The PDK used here is IHP SG13G2 with a modified .lib file: the timing, capacitance and power values were changed, while the .lef, .gds and wire RC files are unchanged. All results below are for the modified .lib, and differ from what the original PDK gives.

### src/rtl/m_cyclecnt_wide_if.sv
// Bus between the midgetv microcode/core side and the per-instruction cycle timer.
// The master drives the microcode selects, address and control; the slave returns QQ and status.
interface m_cyclecnt_wide_if #(
  parameter int CW = 6
);
  logic          sa17;
  logic          sa16;
  logic [31:0]   ADR_O;
  logic          start;
  logic          peak_clr;
  logic [31:0]   QQ;
  logic          corerunning;
  logic          buserror;
  logic [CW-1:0] peak;

  modport master (
    output sa17, sa16, ADR_O, start, peak_clr,
    input  QQ, corerunning, buserror, peak
  );

  modport slave (
    input  sa17, sa16, ADR_O, start, peak_clr,
    output QQ, corerunning, buserror, peak
  );
endinterface

### src/rtl/m_cyclecnt_wide.sv
// Per-instruction cycle timer: counts each instruction, feeds the count or a PC constant onto QQ,
// qualifies core release, traps hung instructions and records the longest completed instruction.
module m_cyclecnt_wide #(
  parameter int CW       = 6,
  parameter int STARTLEN = 64,
  parameter int TIMEOUT  = (1 << CW) - 1
) (
  input logic              clk,
  input logic              rst_n,
  m_cyclecnt_wide_if.slave bus
);
  localparam int              SQW         = $clog2(STARTLEN + 1);
  localparam logic [CW-1:0]   CNT_ONE     = CW'(1);
  localparam logic [CW-1:0]   CNT_TIMEOUT = CW'(TIMEOUT);
  localparam logic [CW-1:0]   PC_INC_MASK = CW'(3);
  localparam logic [SQW-1:0]  SQ_ONE      = SQW'(1);
  localparam logic [SQW-1:0]  SQ_MAX      = SQW'(STARTLEN);
  localparam logic [SQW-1:0]  SQ_LAST     = SQW'(STARTLEN - 1);

  logic [CW-1:0]  cnt_q, cnt_d;
  logic [CW-1:0]  peak_q, peak_d;
  logic [CW-1:0]  qq_lo;
  logic [SQW-1:0] sq_q, sq_d;
  logic           corerunning_q, corerunning_d;
  logic           notfirst_q;
  logic           timeout_hit;

  // An instruction boundary in the same cycle as the timeout value wins over the trap.
  assign timeout_hit = corerunning_q & bus.start & ~bus.sa16 & (cnt_q == CNT_TIMEOUT);

  always_comb begin
    cnt_d = cnt_q + CNT_ONE;
    if (!bus.start || bus.sa16 || timeout_hit) begin
      cnt_d = CNT_ONE;
    end

    sq_d = sq_q;
    if (!bus.start) begin
      sq_d = '0;
    end else if (sq_q < SQ_MAX) begin
      sq_d = sq_q + SQ_ONE;
    end

    corerunning_d = corerunning_q | (bus.start & (sq_q == SQ_LAST));

    peak_d = peak_q;
    if (bus.peak_clr) begin
      peak_d = '0;
    end else if (bus.sa16 && corerunning_q && (cnt_q > peak_q)) begin
      peak_d = cnt_q;
    end

    // +3/+4 PC increment: ADR_O with its two low bits forced high.
    qq_lo = bus.ADR_O[CW-1:0] | PC_INC_MASK;
    if (bus.sa16) begin
      qq_lo = cnt_q;
    end else if (bus.sa17) begin
      qq_lo = bus.ADR_O[CW-1:0];
    end
  end

  always_ff @(posedge clk or negedge rst_n) begin
    if (!rst_n) begin
      cnt_q         <= CNT_ONE;
      sq_q          <= '0;
      corerunning_q <= 1'b0;
      notfirst_q    <= 1'b0;
      peak_q        <= '0;
    end else begin
      cnt_q         <= cnt_d;
      sq_q          <= sq_d;
      corerunning_q <= corerunning_d;
      notfirst_q    <= 1'b1;
      peak_q        <= peak_d;
    end
  end

  assign bus.QQ          = {bus.ADR_O[31:CW], qq_lo};
  assign bus.corerunning = corerunning_q;
  assign bus.buserror    = ~notfirst_q | timeout_hit;
  assign bus.peak        = peak_q;
endmodule

### src/flat_wrapper.sv
// flat-port wrapper written by rule: the top's interface ports become plain ports
module m_cyclecnt_wide_flat 
#(
  parameter int CW       = 6,
  parameter int STARTLEN = 64,
  parameter int TIMEOUT  = (1 << CW) - 1
)
  (clk, rst_n, bus_sa17, bus_sa16, bus_ADR_O, bus_start, bus_peak_clr, bus_QQ, bus_corerunning, bus_buserror, bus_peak);
  m_cyclecnt_wide_if #(.CW(CW)) bus_i ();
  input logic clk;
  input logic rst_n;
  input wire logic [$bits(bus_i.sa17)-1:0] bus_sa17;
  input wire logic [$bits(bus_i.sa16)-1:0] bus_sa16;
  input wire logic [$bits(bus_i.ADR_O)-1:0] bus_ADR_O;
  input wire logic [$bits(bus_i.start)-1:0] bus_start;
  input wire logic [$bits(bus_i.peak_clr)-1:0] bus_peak_clr;
  output wire logic [$bits(bus_i.QQ)-1:0] bus_QQ;
  output wire logic [$bits(bus_i.corerunning)-1:0] bus_corerunning;
  output wire logic [$bits(bus_i.buserror)-1:0] bus_buserror;
  output wire logic [$bits(bus_i.peak)-1:0] bus_peak;
  assign bus_i.sa17 = bus_sa17;
  assign bus_i.sa16 = bus_sa16;
  assign bus_i.ADR_O = bus_ADR_O;
  assign bus_i.start = bus_start;
  assign bus_i.peak_clr = bus_peak_clr;
  assign bus_QQ = bus_i.QQ;
  assign bus_corerunning = bus_i.corerunning;
  assign bus_buserror = bus_i.buserror;
  assign bus_peak = bus_i.peak;
  m_cyclecnt_wide #(.CW(CW), .STARTLEN(STARTLEN), .TIMEOUT(TIMEOUT)) u_core (.clk(clk), .rst_n(rst_n), .bus(bus_i));
endmodule
### config.mk
export PLATFORM = ihp-sg13g2
export DESIGN_NAME = m_cyclecnt_wide_flat
export DESIGN_NICKNAME = d
export VERILOG_FILES = /design/src/rtl/m_cyclecnt_wide_if.sv /design/src/rtl/m_cyclecnt_wide.sv /design/src/flat_wrapper.sv
export SDC_FILE = /design/constraint.sdc
export NUM_CORES = 1
export LEC_CHECK = 0
export BUFFER_PORTS_ARGS = -buffer_cell sg13g2_buf_4
export CAP_MARGIN = 40
export CORE_MARGIN = 35
export CORE_UTILIZATION = 49
export CTS_CLUSTER_SIZE = 6
export DETAILED_ROUTE_END_ITERATION = 7
export LIB_FILES = /design/modified/sg13g2_stdcell_typ_1p20V_25C.lib
export PLACE_DENSITY = 0.91
export SETUP_SLACK_MARGIN = 0.5
export SYNTH_ARGS = -nofsm -noshare
export SYNTH_HDL_FRONTEND = slang
export SYNTH_SLANG_ARGS = --single-unit
### constraint.sdc
create_clock -name clk -period 1.85 [get_ports clk]
set_clock_uncertainty 0.05 [all_clocks]
set_input_delay 0 -clock clk [delete_from_list [all_inputs] [get_ports clk]]
set_output_delay 0 -clock clk [all_outputs]
set_load 0.005 [all_outputs]
### ihp-sg13g2_excerpts/config.mk
# Some lines of ihp-sg13g2/config.mk
# A value set with ?= is a default, which the design's own settings replace.
export DONT_USE_CELLS += \
sg13g2_lgcp_1 \
sg13g2_sighold \
sg13g2_slgcp_1 \
sg13g2_dfrbp_2
export MIN_ROUTING_LAYER    ?= Metal2
export MAX_ROUTING_LAYER    ?= Metal5
### ihp-sg13g2_excerpts/tech.lef
# Some lines of ihp-sg13g2/lef/sg13g2_tech.lef
LAYER Metal2
  TYPE ROUTING ;
  DIRECTION VERTICAL ;
  PITCH 0.48 ;
  WIDTH 0.20 ;
END Metal2
LAYER Metal3
  TYPE ROUTING ;
  DIRECTION HORIZONTAL ;
  PITCH 0.42 ;
  WIDTH 0.20 ;
END Metal3
LAYER Metal4
  TYPE ROUTING ;
  DIRECTION VERTICAL ;
  PITCH 0.48 ;
  WIDTH 0.20 ;
END Metal4
LAYER Metal5
  TYPE ROUTING ;
  DIRECTION HORIZONTAL ;
  PITCH 0.42 ;
  WIDTH 0.20 ;
END Metal5
# Some lines of ihp-sg13g2/lef/sg13g2_stdcell.lef
SITE CoreSite
  CLASS CORE ;
  SIZE 0.48 BY 3.78 ;
END CoreSite
### ihp-sg13g2_excerpts/setRC.tcl
# Some lines of ihp-sg13g2/setRC.tcl
# Resistance in kohm and capacitance in pF, per um of wire. Final timing uses extracted values instead.
set_layer_rc -layer Metal2 -resistance 2.53519E-03 -capacitance 1.69121E-04
set_layer_rc -layer Metal3 -resistance 1.54329E-03 -capacitance 1.82832E-04
set_layer_rc -layer Metal4 -resistance 6.31424E-04 -capacitance 1.66454E-04
set_layer_rc -layer Metal5 -resistance 6.84051E-04 -capacitance 8.57431E-05
set_wire_rc -signal -resistance 2.07259E-03 -capacitance 1.73072E-04
set_wire_rc -clock -resistance 2.48603E-03 -capacitance 1.44812E-04
### ihp-sg13g2_excerpts/modified/cells.lib
/* modified .lib: these are not the original PDK's values */
/* An excerpt, not the whole library; the values are the modified ones that the flow read. Cells:
   for some kinds of gate, the type with the most instances after synthesis of run 1. Some cells of
   the worst setup path after synthesis of run 1 are included. Some of that path's arcs have their
   delay table, with only the index points near the path's slews and loads. Further tables are
   examples, with their first few index points only. Everything else is left out. */
/* /design/modified/sg13g2_stdcell_typ_1p20V_25C.lib (modified) */
library (sg13g2_stdcell_typ_1p20V_25C) {
  delay_model : table_lookup;
  capacitive_load_unit (1,pf);
  leakage_power_unit : "1pW";
  time_unit : "1ns";
  voltage_unit : "1V";
  nom_voltage : 1.2;
  power_lut_template (POWER_7x7ds1) {
    variable_1 : input_transition_time;
    variable_2 : total_output_net_capacitance;
  }
  lu_table_template (TIMING_DELAY_7x7ds1) {
    variable_1 : input_net_transition;
    variable_2 : total_output_net_capacitance;
  }
  power_lut_template (passive_POWER_7x1ds1) {
    variable_1 : input_transition_time;
  }
  cell (sg13g2_a21oi_1) {
    area : 9.072;
    cell_leakage_power : 201.48;
    pin (Y) {
      direction : "output";
      function : "!((A1*A2)+B1)";
      timing () {
        related_pin : "A2";
        timing_sense : negative_unate;
        timing_type : combinational;
        cell_fall (TIMING_DELAY_7x7ds1) {
          index_1 ("0.0186, 0.0966");
          index_2 ("0.001, 0.0234, 0.039");
          values ( \
            "0.039791, 0.125801, 0.18405", \
            "0.0659979, 0.159781, 0.218513" \
          );
        }
      }
    }
    pin (A1) {
      direction : "input";
      capacitance : 0.00262211;
      rise_capacitance : 0.00259775;
      fall_capacitance : 0.00264647;
    }
    pin (A2) {
      direction : "input";
      capacitance : 0.00265306;
      rise_capacitance : 0.00269336;
      fall_capacitance : 0.00261275;
    }
    pin (B1) {
      direction : "input";
      capacitance : 0.00250411;
      rise_capacitance : 0.00256546;
      fall_capacitance : 0.00244278;
    }
  }
  cell (sg13g2_and2_1) {
    area : 9.072;
    cell_leakage_power : 147.243;
    pin (X) {
      direction : "output";
      function : "(A*B)";
      timing () {
        related_pin : "A";
        timing_sense : positive_unate;
        timing_type : combinational;
        cell_rise (TIMING_DELAY_7x7ds1) {
          index_1 ("0.0186, 0.0966");
          index_2 ("0.001, 0.0234, 0.039");
          values ( \
            "0.0682864, 0.139134, 0.184149", \
            "0.101442, 0.173292, 0.218228" \
          );
        }
      }
    }
    pin (A) {
      direction : "input";
      capacitance : 0.00185607;
      rise_capacitance : 0.00185739;
      fall_capacitance : 0.00185474;
    }
    pin (B) {
      direction : "input";
      capacitance : 0.00185137;
      rise_capacitance : 0.00189033;
      fall_capacitance : 0.0018124;
    }
  }
  cell (sg13g2_buf_1) {
    area : 7.2576;
    cell_leakage_power : 124.658;
    pin (X) {
      direction : "output";
      function : "A";
      timing () {
        related_pin : "A";
        timing_sense : positive_unate;
        timing_type : combinational;
        cell_rise (TIMING_DELAY_7x7ds1) {
          index_1 ("0.0186, 0.0966, 0.174");
          index_2 ("0.001, 0.0234, 0.039");
          values ( \
            "0.0492039, 0.114162, 0.157302", \
            "0.0821446, 0.147736, 0.190946", \
            "0.10275, 0.169071, 0.2122" \
          );
        }
      }
      internal_power () {
        related_pin : "A";
        rise_power (POWER_7x7ds1) {
          index_1 ("0.0186, 0.0966");
          index_2 ("0.001, 0.0234");
          values ( \
            "0.00817162, 0.00875792", \
            "0.00778356, 0.00826413" \
          );
        }
      }
    }
    pin (A) {
      direction : "input";
      capacitance : 0.00219549;
      rise_capacitance : 0.00222395;
      fall_capacitance : 0.00216703;
    }
  }
  cell (sg13g2_dfrbpq_1) {
    area : 48.9888;
    cell_leakage_power : 469.675;
    pin (Q) {
      direction : "output";
      function : "IQ";
      timing () {
        related_pin : "CLK";
        timing_sense : non_unate;
        timing_type : rising_edge;
        cell_fall (TIMING_DELAY_7x7ds1) {
          index_1 ("0.0186, 0.0966");
          index_2 ("0.001, 0.0234, 0.039");
          values ( \
            "0.137314, 0.186115, 0.216921", \
            "0.170786, 0.219699, 0.250627" \
          );
        }
      }
    }
    pin (CLK) {
      direction : "input";
      capacitance : 0.00274198;
      rise_capacitance : 0.00293966;
      fall_capacitance : 0.00251136;
      internal_power () {
        rise_power (passive_POWER_7x1ds1) {
          index_1 ("0.0186, 0.0966, 0.174");
          values ( \
            "0.0146922, 0.0141785, 0.0142136" \
          );
        }
      }
    }
    pin (D) {
      direction : "input";
      capacitance : 0.00140542;
      rise_capacitance : 0.00139543;
      fall_capacitance : 0.00141542;
    }
    pin (RESET_B) {
      direction : "input";
      capacitance : 0.00503579;
      rise_capacitance : 0.00504562;
      fall_capacitance : 0.0050276;
    }
    ff (IQ,IQN) {
      clear : "RESET_B'";
      clocked_on : "CLK";
      next_state : "D";
    }
  }
  cell (sg13g2_inv_1) {
    area : 5.4432;
    cell_leakage_power : 107.735;
    pin (Y) {
      direction : "output";
      function : "!(A)";
      timing () {
        related_pin : "A";
        timing_sense : negative_unate;
        timing_type : combinational;
        cell_rise (TIMING_DELAY_7x7ds1) {
          index_1 ("0.0186, 0.0966");
          index_2 ("0.001, 0.0234");
          values ( \
            "0.0154235, 0.0636727", \
            "0.0298751, 0.0955342" \
          );
        }
      }
    }
    pin (A) {
      direction : "input";
      capacitance : 0.00203589;
      rise_capacitance : 0.00207263;
      fall_capacitance : 0.00199915;
    }
  }
  cell (sg13g2_mux2_1) {
    area : 18.144;
    cell_leakage_power : 416.313;
    pin (X) {
      direction : "output";
      function : "(!S*A0)+(S*A1)";
      timing () {
        related_pin : "A0";
        timing_sense : positive_unate;
        timing_type : combinational;
        cell_rise (TIMING_DELAY_7x7ds1) {
          index_1 ("0.0186, 0.0966");
          index_2 ("0.001, 0.0234");
          values ( \
            "0.0707639, 0.134018", \
            "0.102573, 0.166126" \
          );
        }
      }
    }
    pin (A0) {
      direction : "input";
      capacitance : 0.00208541;
      rise_capacitance : 0.00211726;
      fall_capacitance : 0.00205356;
    }
    pin (A1) {
      direction : "input";
      capacitance : 0.00216346;
      rise_capacitance : 0.00219518;
      fall_capacitance : 0.00213174;
    }
    pin (S) {
      direction : "input";
      capacitance : 0.00378773;
      rise_capacitance : 0.00382244;
      fall_capacitance : 0.00375302;
    }
  }
  cell (sg13g2_nand2b_1) {
    area : 9.072;
    cell_leakage_power : 169.776;
    pin (Y) {
      direction : "output";
      function : "!(!A_N*B)";
      timing () {
        related_pin : "B";
        timing_sense : negative_unate;
        timing_type : combinational;
        cell_fall (TIMING_DELAY_7x7ds1) {
          index_1 ("0.0186, 0.0966");
          index_2 ("0.001, 0.0234");
          values ( \
            "0.0276344, 0.0967294", \
            "0.0446534, 0.122615" \
          );
        }
      }
      internal_power () {
        related_pin : "B";
        rise_power (POWER_7x7ds1) {
          index_1 ("0.0186, 0.0966");
          index_2 ("0.001, 0.0234");
          values ( \
            "0.00165003, 0.0017737", \
            "0.00153319, 0.00166717" \
          );
        }
      }
    }
    pin (A_N) {
      direction : "input";
      capacitance : 0.00156953;
      rise_capacitance : 0.00159047;
      fall_capacitance : 0.00154858;
    }
    pin (B) {
      direction : "input";
      capacitance : 0.00211776;
      rise_capacitance : 0.0022006;
      fall_capacitance : 0.00203493;
    }
  }
  cell (sg13g2_nor2_1) {
    area : 7.2576;
    cell_leakage_power : 138.482;
    pin (Y) {
      direction : "output";
      function : "!(A+B)";
      timing () {
        related_pin : "A";
        timing_sense : negative_unate;
        timing_type : combinational;
        cell_rise (TIMING_DELAY_7x7ds1) {
          index_1 ("0.0186, 0.0966");
          index_2 ("0.001, 0.0234");
          values ( \
            "0.0289441, 0.119313", \
            "0.0452713, 0.140788" \
          );
        }
      }
    }
    pin (A) {
      direction : "input";
      capacitance : 0.0022501;
      rise_capacitance : 0.00222901;
      fall_capacitance : 0.00227119;
    }
    pin (B) {
      direction : "input";
      capacitance : 0.0021601;
      rise_capacitance : 0.00221465;
      fall_capacitance : 0.00210555;
    }
  }
  cell (sg13g2_o21ai_1) {
    area : 9.072;
    cell_leakage_power : 124.107;
    pin (Y) {
      direction : "output";
      function : "!((A1+A2)*B1)";
      timing () {
        related_pin : "A1";
        timing_sense : negative_unate;
        timing_type : combinational;
        cell_rise (TIMING_DELAY_7x7ds1) {
          index_1 ("0.0186, 0.0966");
          index_2 ("0.001, 0.0234");
          values ( \
            "0.082215, 0.275061", \
            "0.117278, 0.314919" \
          );
        }
      }
    }
    pin (A1) {
      direction : "input";
      capacitance : 0.00232637;
      rise_capacitance : 0.00239028;
      fall_capacitance : 0.00226245;
    }
    pin (A2) {
      direction : "input";
      capacitance : 0.00230501;
      rise_capacitance : 0.002434;
      fall_capacitance : 0.00217603;
    }
    pin (B1) {
      direction : "input";
      capacitance : 0.00221464;
      rise_capacitance : 0.00227674;
      fall_capacitance : 0.00215255;
    }
  }
  cell (sg13g2_or3_1) {
    area : 12.7008;
    cell_leakage_power : 162.158;
    pin (X) {
      direction : "output";
      function : "(A+B+C)";
      timing () {
        related_pin : "A";
        timing_sense : positive_unate;
        timing_type : combinational;
        cell_rise (TIMING_DELAY_7x7ds1) {
          index_1 ("0.0186, 0.0966");
          index_2 ("0.001, 0.0234");
          values ( \
            "0.0535818, 0.109724", \
            "0.0875169, 0.143986" \
          );
        }
      }
    }
    pin (A) {
      direction : "input";
      capacitance : 0.0018419;
      rise_capacitance : 0.00184942;
      fall_capacitance : 0.0018344;
    }
    pin (B) {
      direction : "input";
      capacitance : 0.00179462;
      rise_capacitance : 0.00182071;
      fall_capacitance : 0.00176852;
    }
    pin (C) {
      direction : "input";
      capacitance : 0.00170619;
      rise_capacitance : 0.00177457;
      fall_capacitance : 0.00163781;
    }
  }
  cell (sg13g2_tiehi) {
    area : 7.2576;
    cell_leakage_power : 64.4534;
    pin (L_HI) {
      direction : "output";
      function : "1";
    }
  }
  cell (sg13g2_xnor2_1) {
    area : 14.5152;
    cell_leakage_power : 395.377;
    pin (Y) {
      direction : "output";
      function : "!(A^B)";
      timing () {
        related_pin : "A";
        timing_sense : non_unate;
        timing_type : combinational;
        cell_rise (TIMING_DELAY_7x7ds1) {
          index_1 ("0.0186, 0.0966");
          index_2 ("0.001, 0.0234, 0.039");
          values ( \
            "0.0565719, 0.193872, 0.287401", \
            "0.0852153, 0.227326, 0.321234" \
          );
        }
      }
    }
    pin (A) {
      direction : "input";
      capacitance : 0.00466609;
      rise_capacitance : 0.00469363;
      fall_capacitance : 0.00463854;
    }
    pin (B) {
      direction : "input";
      capacitance : 0.0042233;
      rise_capacitance : 0.00424098;
      fall_capacitance : 0.00420562;
    }
  }
}
Results with the modified .lib:
======== Use of the excerpt's cells after synthesis of run 1 ========
instances and area
  cell                           count  area (sq um)
  buf_1                          26     188.7
  dfrbpq_1                       21     1028.8
  nor2_1                         16     116.1
  nand2b_1                       13     117.9
  o21ai_1                        10     90.7
  inv_1                          10     54.4
  xnor2_1                        5      72.6
  mux2_1                         4      72.6
  a21oi_1                        3      27.2
  or3_1                          1      12.7
  and2_1                         1      9.1
  tiehi                          1      7.3
  types not in the excerpt (10)  37     384.6
  all cells                      148    2182.6

======== Cell delays on the worst setup path before layout of run 1 ========
OpenSTA, ideal clock, no wires.
launch
  path kind ............................... reg2reg
  clock arrival at the launching flip-flop .. 0.0000 ns
arcs
  cell      arc       edge in and out  input transition (ns)  output load (pF)  cell delay (ns)
  dfrbpq_1  CLK -> Q  rise -> fall     0.0000                 0.0115            0.1523
  o21ai_1   A1 -> Y   fall -> rise     0.0398                 0.0027            0.1064
  a21oi_1   A2 -> Y   rise -> fall     0.0827                 0.0044            0.0752
  o21ai_1   A2 -> Y   fall -> rise     0.0475                 0.0022            0.0959
  nand2b_1  B -> Y    rise -> fall     0.0776                 0.0052            0.0548
  a21oi_2   A2 -> Y   fall -> rise     0.0366                 0.0143            0.0882
  o21ai_1   A1 -> Y   rise -> fall     0.0802                 0.0014            0.0854
at the end point
  data arrival time ....................... 0.6582 ns
  data required time ...................... 1.6876 ns
  path slack .............................. 1.0293 ns

Results with the modified .lib:
==> impl_results.md, run 1 <==
- Drt total wl: 6.46 mm
- Power Dens Cells: 410 nW/um2
- CP endpoint kind: primary output
- Metal3 WL: 3.03 mm
- CTS tree: done
- Largest fanout on the critical path: 6
- Critical Path Max Stage Delay: 0.21 ns
- Drt first pass iters: 4
- Pin count of the biggest net entering global routing: 9
- Layout net count: 222
- Final Setup Violations: 0
- Worst Path Arrival: 1.04 ns
- First-pass GRT wire length: 8.69 mm
- Fraction of layout cells with a size suffix above 1: 0.184
- FILL cells: 188
- Die X: 137 um
- All-Layer GR Usage: 0.0456
- Vias per cell: 5.62
- Final worst slack: 0.763 ns
- Hold Crit Class: in -> reg
- Synthesized flop and latch total: 21
- Max cap viols: 0
- VDD IR max: 6.00 mV
- Port bufs: 25
- Yosys top cell area share: 0.471
- Sinks on the clock net: 21
- Synth Instances: 148
- Status: completed
- CP cell instances: inv_1, nand3_1, nor2_1, nand4_1, o21ai_1, buf_4
- # H-tree levels: 2
- Worst-Margin Slew: 0.214 ns
- CTS-repair resized insts: 0
- Max Root-Sink Buffers: 2
- Slowest CP cell: dfrbpq_1
- WL per Instance: 34.9 um
- Antenna-violating nets left: 0
- I/O pin cnt: 78
- Clk root buf: buf_2
- Min Tclk post-route: 1.09 ns
- Post-Syn Nets: 186
- DIE HEIGHT: 137 um
- Synth area leaders: dfrbpq_1 (47%), buf_1 (8.6%), nand2b_1 (5.4%), nor2_1 (5.3%), o21ai_1 (4.2%)
- Top cell type by total area after synthesis: dfrbpq_1
- Hpwl dp: 3.50 mm
- Net Switching: 0.000144 W
- Logic gate share of total power: 0.105
- Setup TNS: 0 ns
- Crit path launch type: register
- RSZ-0062 raised after global routing: no
- Vias in the first global route: 1024
- LEAKAGE: 107 nW
- Max-fanout violation count: 0
- Rel. slew slack: 0.915
- Initial antenna violation count: 0
- Starting density of the core: 0.545
- Worst endpoint required time: 1.80 ns
- Final count of pins violating max slew: 0
- Final hold vios: 0
- Worst skew pair latency: 0.20 ns
- RePlAce Congestion: 0.512
- Critical path class: reg -> out
- CORE AREA: 4010 um2
- Sw frac: 0.123
- Setup crit start: u_core.cnt_q[0]$_DFF_PN1_
- CTS buffer count: 5
- WL Metal2: 3.29 mm
- Fmax: 0.920 GHz
- Post-place setup slack: 0.885 ns
- Yosys cell types: 22
- Area grow syn2layout: 31.4%
- YS warnings: 1
- Sequential power share: 0.704
- # diodes: 0
- Global route overflow: 0
- 1st-iter DRT viols: 93
- Syn Area/Cell: 14.7 um2
- Die area: 18700 um2
- Row count: 16
- R2r startpoint: u_core.cnt_q[0]$_DFF_PN1_
- CTS clk-pin slew, worst paths: 0.07 ns
- Post-Syn Area: 2180 um2
- Tapcell Cnt: 0
- Seq/Total Area, Yosys: 0.471
- Min-delay src: bus_peak_clr
- Tcrit/Tclk final: 0.588
- Post-CTS Setup Bufs: 0
- Via count: 1040
- DRC viols: 0
- Internal power: 0.00103 W
- Clock share of power: 0.190
- DR WL Metal4: 133 um
==> kinds of logic after synthesis <==
| family | synth area share |
|---|---|
| compound gates | 0.0706 |
| flops | 0.471 |
| mux | 0.0333 |
| buf+inv | 0.133 |
| xor+xnor | 0.0599 |
| simple gates | 0.229 |
| other cells | 0.00333 |
==> registers in the layout, summed over array words and instances, names as in the netlist <==
| name | cells |
|---|---|
| u_core.notfirst_q | 1 |
| u_core.bus.corerunning | 1 |
| u_core.bus.peak | 6 |
| u_core.cnt_q | 6 |
| u_core.sq_q | 7 |
==> placed cells by master, fill, tap and decap left out, types with 2 or more instances in the layout <==
master / n
a22oi_1: 2
buf_2: 8
nand2b_1: 13
nor4_1: 2
inv_1: 10
buf_4: 25
dlygate4sd3_1: 28
dfrbpq_1: 21
nor2_1: 16
xnor2_1: 5
nor2b_1: 2
nand2_1: 12
xor2_1: 4
nor3_1: 6
mux2_1: 4
nand4_1: 4
a21oi_1: 3
nand3_1: 2
buf_1: 4
o21ai_1: 10
==> synth_stat cells <==
library cell	count
nor4_1	2
buf_8	2
or3_1	1
a21oi_2	1
inv_1	10
dfrbpq_1	21
buf_1	26
nand2b_1	13
xnor2_1	5
nor2_1	16
a21oi_1	3
nor2b_1	2
nand2_1	12
mux2_1	4
nor3_1	6
nand3_1	2
nand4_1	4
o21ai_1	10
a22oi_1	2
tiehi	1
and2_1	1
xor2_1	4
==> power groups by stage <==
stage / clock network [W] / registers (W) / logic (W)
2_1_floorplan: 0 / 0.000842 / 0.0000404
3_3_place_gp: 0 / 0.000843 / 0.0000643
3_5_place_dp: 0 / 0.000843 / 0.0000671
4_1_cts: 0.000228 / 0.000827 / 0.000126
5_1_grt: 0.000246 / 0.000826 / 0.000131
6_report: 0.000224 / 0.000828 / 0.000124
==> final cells by class <==
cell class                      instances  area (um2)  area share
Tie cell                                1        7.26     0.00253
Sequential cell                        21        1030       0.359
Inverter                               10        54.4      0.0190
Timing Repair Buffer                   57         849       0.296
Clock buffer                            8        72.6      0.0253
Multi-Input combinational cell         88         856       0.299
==> critical path: cells and delay by family, from the launching register on <==
family	cells	cell delay (ns)
DFF	1	0.21
AOI/OAI and AO/OA	1	0.14
and+or+nand+nor	3	0.31
buffers and inverters	2	0.17
==> path summary, 6_finish.rpt <==
kind	endpoint	slack, ns	depth (start not counted)
min	u_core.bus.peak[0]$_DFFE_PN0P_	0.07	4
min reg2reg	u_core.sq_q[0]$_DFFE_PN0P_	0.20	2
max reg2reg	u_core.bus.peak[4]$_DFFE_PN0P_	0.84	6
max in group asynchronous	u_core.bus.peak[2]$_DFFE_PN0P_	1.16	3
min in group asynchronous	u_core.sq_q[1]$_DFFE_PN0P_	0.30	2
max	bus_buserror	0.76	6
==> through the flow <==
stage	cell area, um2	instances	utilization	hold WS [ns]	total power (W)
floorplan	2180	148	-	0.00292	0.000883
global placement	2340	149	0.584	-0.0500	0.000907
detailed placement	2340	149	0.584	-0.0500	0.000910
CTS	2870	185	0.716	0.0606	0.00118
global route	2870	185	0.716	0.0741	0.00120
finish	2870	185	0.716	0.0686	0.00118
==> metal layers <==
metal	GRT usage	share of wire
Metal2	0.112	0.51
Metal3	0.0744	0.47
Metal4	0	0.021
Metal5	0	0
==> what timing repair did <==
item / CTS / global route
hold buffers: 28 / 0
endpoints found under the setup margin: 0 / 0
hold endpoints to repair: 46 / 0
Note: power is estimated with default switching activity, not from simulation.
==> inputs of run 2 (changes only) <==
--- a/config.mk
+++ b/config.mk
@@ -8,11 +8,11 @@
 export BUFFER_PORTS_ARGS = -buffer_cell sg13g2_buf_4
 export CAP_MARGIN = 40
 export CORE_MARGIN = 35
-export CORE_UTILIZATION = 49
+export CORE_UTILIZATION = 41
 export CTS_CLUSTER_SIZE = 6
 export DETAILED_ROUTE_END_ITERATION = 7
 export LIB_FILES = /design/modified/sg13g2_stdcell_typ_1p20V_25C.lib
-export PLACE_DENSITY = 0.91
+export PLACE_DENSITY = 0.81
 export SETUP_SLACK_MARGIN = 0.5
 export SYNTH_ARGS = -nofsm -noshare
 export SYNTH_HDL_FRONTEND = slang
==> constraint.sdc (replaced) <==
create_clock -name clk -period 1 [get_ports clk]
set_clock_uncertainty 0.05 [all_clocks]
set_input_delay 0 -clock clk [delete_from_list [all_inputs] [get_ports clk]]
set_output_delay 0 -clock clk [all_outputs]
set_load 0.005 [all_outputs]
Results with the modified .lib:
==> impl_results.md, run 2 (synthesis results as in run 1) <==
- Status: finished, violations left
- Violated checks: negative hold slack
- 1st-iter DRT viols: 32 (-66%)
- Sinks on the clock net: 21 (unchanged)
- Hpwl dp: 3.46 mm (-1.1%)
- Worst skew pair latency: 0.19 ns (about the same)
- Starting density of the core: 0.443 (-0.102)
- Vias in the first global route: 1139 (+11%)
- Global route overflow: 0 (unchanged)
- Worst Path Arrival: 0.96 ns (-0.08 ns)
- CTS buffer count: 5 (unchanged)
- # hold bufs at CTS: 27 (-3.6%)
- Pin count of the biggest net entering global routing: 9 (unchanged)
- Max Root-Sink Buffers: 2 (unchanged)
- Min Hold Slack: -0.0448 ns (-0.113 ns)
- Tcrit/Tclk final: 0.931
- Antenna-violating nets left: 0 (unchanged)
- Rel. slew slack: 0.909 (-0.00587)
- CP endpoint kind: register
- Worst endpoint required time: 1.03 ns (-0.77 ns)
- Via count: 1139 (+9.5%)
- Most frequent cells in the layout: dlygate4sd3_1 (27), buf_1 (23), buf_4 (20), dfrbpq_2 (17)
- Max cap viols: 0 (unchanged)
- VDD IR max: 9.47 mV (+58%)
- Fraction of layout cells with a size suffix above 1: 0.337 (+0.153)
- All-Layer GR Usage: 0.0450 (-0.000650)
- Final hold vios: 8 (+8)
- CORE AREA: 4930 um2 (+23%)
- Max-fanout violation count: 0 (unchanged)
- Fin area: 3290 um2 (+15%)
- Drt total wl: 6.94 mm (+7.4%)
- RePlAce Congestion: 0.507 (-0.94%)
- Row count: 18 (+2)
- Crit path launch type: register
- Largest fanout on the critical path: 6 (unchanged)
- Max reg flops: 7 (unchanged)
- Commonest non-fill, non-tap cell in the layout: dlygate4sd3_1
- # H-tree levels: 2 (unchanged)
- CTS clk-pin slew, worst paths: 0.04 ns (-0.03 ns)
- Vias per cell: 5.48 (-2.6%)
- Die area: 20400 um2 (+9.3%)
- Hold Crit Class: in -> async
- Critical path class: reg -> reg
- Die X: 143 um (+4.6%)
- RSZ-0062 raised after global routing: yes
- Fmax: 1.07 GHz
- Tapcell Cnt: 0 (unchanged)
- First-pass GRT wire length: 9.45 mm (+8.7%)
- Cell area after placement: 2360 um2 (+0.78%)
- Port bufs: 25 (unchanged)
- Min Tclk post-route: 0.931 ns
- WL per Instance: 33.4 um (-4.4%)
- Power Dens Cells: 720 nW/um2 (+76%)
- DIE HEIGHT: 143 um (+4.6%)
- Initial antenna violation count: 0 (unchanged)
- LEAKAGE: 159 nW (+48%)
- CTS tree: done
- Drt first pass iters: 4 (unchanged)
- Clk root buf: buf_4
- Setup TNS: 0 ns (unchanged)
- DRC viols: 0 (unchanged)
- Layout net count: 245 (+10%)
- Final count of pins violating max slew: 0 (unchanged)
- Area grow syn2layout: 51.0%
- # diodes: 0 (unchanged)
- I/O pin cnt: 78 (unchanged)
- Biggest register: u_core.sq_q
- Worst-Margin Slew: 0.229 ns (+0.0147 ns)
- Final Setup Violations: 0 (unchanged)
## run 2: final cells by class
cell class	instances	area, um2
fillers	213	1640
repair buffers	80	1150
flip-flops and latches	21	1060
multi-input cells	88	909
clock buffers	8	99.8
inverters	10	68.9
tie cells	1	7.26
## run 2: critical path, stage by stage, from the launching register on
cell and delay [ns]:
dfrbpq_2 0.17, buf_1 0.10, nor3_1 0.06, a21oi_1 0.04
o21ai_1 0.12, nand2b_1 0.06, a21oi_2 0.11, o21ai_1 0.10
## run 2: final timing paths
check                      slack, ns                        startpoint  cells after the start                                to
setup / recovery                0.07         u_core.cnt_q[0]$_DFF_PN1_                      7    u_core.bus.peak[0]$_DFFE_PN0P_
hold / removal                 -0.04                             rst_n                      1        u_core.sq_q[3]$_DFFE_PN0P_
setup reg to reg                0.07         u_core.cnt_q[0]$_DFF_PN1_                      7    u_core.bus.peak[0]$_DFFE_PN0P_
hold reg to reg                 0.21  u_core.bus.corerunning$_DFF_PN0_                      1  u_core.bus.corerunning$_DFF_PN0_
max in group asynchronous       0.66                             rst_n                      2    u_core.bus.peak[3]$_DFFE_PN0P_
min in group clk               -0.03                          bus_sa16                      3         u_core.cnt_q[5]$_DFF_PN0_
## run 2: what timing repair did
item | in CTS | in global routing
gates cloned | 0 | 0
pin swaps | 10 | 12
resized for setup | 21 | 22
endpoints found under the setup margin | 33 | 34
setup buffers | 15 | 9
endpoints found under the hold margin | 43 | 8
## run 2: through the flow
step                total power, W  cells  hold WS (ns)   util  worst slack (ns)
CTS                        0.00235    199       -0.0493  0.627            0.0784
global route               0.00243    208       -0.0554  0.668          -0.00331
floorplan                  0.00164    148       0.00292      -             0.195
detailed placement         0.00169    149       -0.0500  0.478            0.0736
finish                     0.00237    208       -0.0448  0.668            0.0694
global placement           0.00168    149       -0.0500  0.478             0.137
## run 2: layer usage
layer / GRT usage / vias to the layer above / routed length, um / part of all wire
Metal1: - / 591 / - / -
Metal2: 0.104 / 526 / 3500 / 0.50
Metal3: 0.0780 / 22 / 3380 / 0.49
Metal4: 0 / 0 / 63 / 0.0091
Metal5: 0 / - / 0 / 0
## run 2: power by group
group          total (W)  internal, W  switching, W
clock network   0.000535     0.000345      0.000190
registers        0.00155      0.00154    0.00000797
logic           0.000287     0.000204     0.0000823
total            0.00237      0.00209      0.000280
==> inputs of run 3 (changes only) <==
--- a/config.mk
+++ b/config.mk
@@ -13,7 +13,7 @@
 export DETAILED_ROUTE_END_ITERATION = 7
 export LIB_FILES = /design/modified/sg13g2_stdcell_typ_1p20V_25C.lib
 export PLACE_DENSITY = 0.81
-export SETUP_SLACK_MARGIN = 0.5
+export SETUP_SLACK_MARGIN = 0.4
 export SYNTH_ARGS = -nofsm -noshare
 export SYNTH_HDL_FRONTEND = slang
 export SYNTH_SLANG_ARGS = --single-unit
Results with the modified .lib:
==> impl_results.md, run 3 (synthesis results as in run 1) <==
- CORE AREA: 4930 um2 (unchanged)
- Internal power: 0.00209 W (-0.25%)
- LEAKAGE: 156 nW (-2.1%)
- Violated checks: negative setup slack
- Clock share of power: 0.227 (about the same)
- Max reg flops: 7 (unchanged)
- Layout net count: 259 (+5.7%)
- R2r startpoint: u_core.cnt_q[0]$_DFF_PN1_
- DR WL Metal4: 292 um (+360%)
- Critical path class: reg -> reg
- Final worst slack: -0.00341 ns (-0.0728 ns)
- WL Metal2: 3.99 mm (+14%)
- CP endpoint kind: register
- Metal3 WL: 3.33 mm (-1.4%)
- Rel. slew slack: 0.917 (+0.00855)
- VDD IR max: 6.41 mV (-32%)
- Buf+Inv Stages, Crit Path: 7 (+6)
- FILL cells: 204 (-4.2%)
- Die area: 20400 um2 (unchanged)
- Crit path launch type: register
- All-Layer GR Usage: 0.0480 (+0.00300)
- Hpwl dp: 4.14 mm (+20%)
- Crit path max-delay family: buffers and inverters
- Max Root-Sink Buffers: 2 (unchanged)
- Worst-Margin Slew: 0.207 ns (-0.0214 ns)
- 1st-iter DRT viols: 171 (+430%)
- Final count of pins violating max slew: 0 (unchanged)
- First-pass GRT wire length: 10.1 mm (+6.5%)
- Biggest register: u_core.sq_q
- DRC viols: 0 (unchanged)
- R2r endpoint: u_core.cnt_q[3]$_DFF_PN0_
- Commonest non-fill, non-tap cell in the layout: buf_1
- Min Tclk post-route: 1.00 ns (+0.0728 ns)
- Global route overflow: 0 (unchanged)
- Vias in the first global route: 1248 (+9.6%)
- Die X: 143 um (unchanged)
- Power Dens Cells: 718 nW/um2 (-0.31%)
- RePlAce Congestion: 0.509 (+0.37%)
- WL per Instance: 34.3 um (+2.8%)
- Initial antenna violation count: 0 (unchanged)
- Row count: 18 (unchanged)
- Worst skew pair latency: 0.19 ns (about the same)
- Worst reg2reg path depth: 10 (+3)
- Max cap viols: 0 (unchanged)
- Placed Instances: 150 (+0.67%)
- Final Setup Violations: 1 (+1)
- Worst endpoint required time: 1.03 ns (about the same)
- Setup TNS: -0.00341 ns (-0.00341 ns)
- Global Route Metal3 Usage: 0.0791 (+0.00105)
- Fraction of layout cells with a size suffix above 1: 0.306 (-0.0302)
- Final hold vios: 0 (-8)
- Grt Metal2 use: 0.117 (+0.0122)
- Clk root buf: buf_4
- CP cell instances: inv_2, nand3_1, buf_1, buf_1, buf_1, buf_1, buf_2, buf_2, xnor2_1, nor2_1
- Tcrit/Tclk final: 1.00 (+0.0728)
- Antenna-violating nets left: 0 (unchanged)
- Fmax: 0.997 GHz (-7.3%)
- GRT busiest layer: Metal2
- Post-place setup slack: 0.0768 ns (+0.00320 ns)
- I/O pin cnt: 78 (unchanged)
- Metal4 usage: 0 (unchanged)
- Drt total wl: 7.61 mm (+9.7%)
- CTS buffer count: 5 (unchanged)
- Slowest CP cell: dfrbpq_2
- Starting density of the core: 0.443 (unchanged)
- Multi-input logic area: 920 um2 (+1.2%)
- Via count: 1281 (+12%)
- Register area: 1050 um2 (-1.4%)
- CTS tree: done
- Critical Path Max Stage Delay: 0.18 ns (about the same)
- Vias per cell: 5.77 (+5.4%)
- RSZ-0062 raised after global routing: yes
- # H-tree levels: 2 (unchanged)
- Worst Path Arrival: 1.03 ns (+0.07 ns)
- Sequential power share: 0.651 (-0.003)
- Logic gate share of total power: 0.122 (about the same)
- Sinks on the clock net: 21 (unchanged)
- Pin count of the biggest net entering global routing: 8 (-1)
- # diodes: 0 (unchanged)
- Sw frac: 0.122 (+0.00336)
- Port bufs: 25 (unchanged)
- Status: finished, violations left
- DIE HEIGHT: 143 um (unchanged)
- Net Switching: 0.000289 W (+3.0%)
- Tapcell Cnt: 0 (unchanged)
- Hold Crit Class: in -> async
- Area grow syn2layout: 51.6%
- CTS clk-pin slew, worst paths: 0.05 ns (about the same)
- R2R Setup Slk: -0.003 ns (-0.07 ns)
- Largest fanout on the critical path: 4 (-2)
- Worst path most repeated cell: buf_1
- Final std cells w/o fill: 222 (+6.7%)
- Most frequent cells in the layout: buf_1 (31), dlygate4sd3_1 (29), buf_4 (26)
- Drt first pass iters: 4 (unchanged)
- Max-fanout violation count: 0 (unchanged)
[run 3: cell count changes in the layout (fill, tap and decap cells not counted), moves of 6 or more]
cell	change
buf_1	+8
buf_8	-9
dfrbpq_1	+8
buf_4	+6
dfrbpq_2	-8
buf_2	+7
[run 3: worst reg2reg max path, stage delays in order, from the launching register on]
cell and delay (ns):
dfrbpq_2 0.18, inv_2 0.02, nand3_1 0.07, buf_1 0.08, buf_1 0.06, buf_1 0.06, buf_1 0.06, buf_2 0.07
buf_2 0.08, xnor2_1 0.10, nor2_1 0.06
[run 3: power groups by stage]
stage / logic, W / registers, W / clock network [W]
after floorplan: 0.0000750 / 0.00156 / 0
after global placement: 0.000121 / 0.00156 / 0
after detailed placement: 0.000125 / 0.00156 / 0
after CTS: 0.000259 / 0.00155 / 0.000545
after global routing: 0.000306 / 0.00154 / 0.000575
final: 0.000290 / 0.00154 / 0.000540
[run 3: area by class of cell]
class | instances | area share
Sequential cell | 21 | 0.316
Inverter | 10 | 0.0175
Clock buffer | 8 | 0.0302
Timing Repair Buffer | 94 | 0.356
Tie cell | 1 | 0.00219
Multi-Input combinational cell | 88 | 0.278
[run 3: routing by layer]
| layer | up-vias | share of wire |
|---|---|---|
| Metal2 | 606 | 0.52 |
| Metal1 | 620 | - |
| Metal5 | - | 0 |
| Metal3 | 55 | 0.44 |
| Metal4 | 0 | 0.038 |
[run 3: how the worst max path moves through the flow]
stage / start / end / cells after the start
6_report: u_core.cnt_q[0]$_DFF_PN1_ / u_core.cnt_q[3]$_DFF_PN0_ / 10
5_1_grt: u_core.cnt_q[0]$_DFF_PN1_ / u_core.cnt_q[3]$_DFF_PN0_ / 10
4_1_cts: u_core.cnt_q[0]$_DFF_PN1_ / bus_buserror / 6
3_5_place_dp: u_core.cnt_q[0]$_DFF_PN1_ / u_core.bus.peak[5]$_DFFE_PN0P_ / 6
3_3_place_gp: u_core.cnt_q[0]$_DFF_PN1_ / u_core.bus.peak[0]$_DFFE_PN0P_ / 6
2_1_floorplan: u_core.cnt_q[0]$_DFF_PN1_ / u_core.bus.peak[0]$_DFFE_PN0P_ / 6
[run 3: timing repair]
action | CTS | global route
hold buffers | 28 | 1
gates resized for setup | 18 | 16
pin swaps | 18 | 14
hold endpoints to repair | 42 | 7
setup buffers | 23 | 12
setup endpoints to repair | 25 | 27
[run 3: through the flow]
step / hold WS (ns) / utilization / total power [W] / cell area [um2]
3_5_place_dp: -0.0500 / 0.478 / 0.00169 / 2360
6_report: 0.0722 / 0.671 / 0.00237 / 3310
2_1_floorplan: 0.00292 / - / 0.00163 / 2190
5_1_grt: 0.0671 / 0.671 / 0.00243 / 3310
4_1_cts: -0.0947 / 0.636 / 0.00235 / 3140
3_3_place_gp: -0.0500 / 0.478 / 0.00168 / 2360
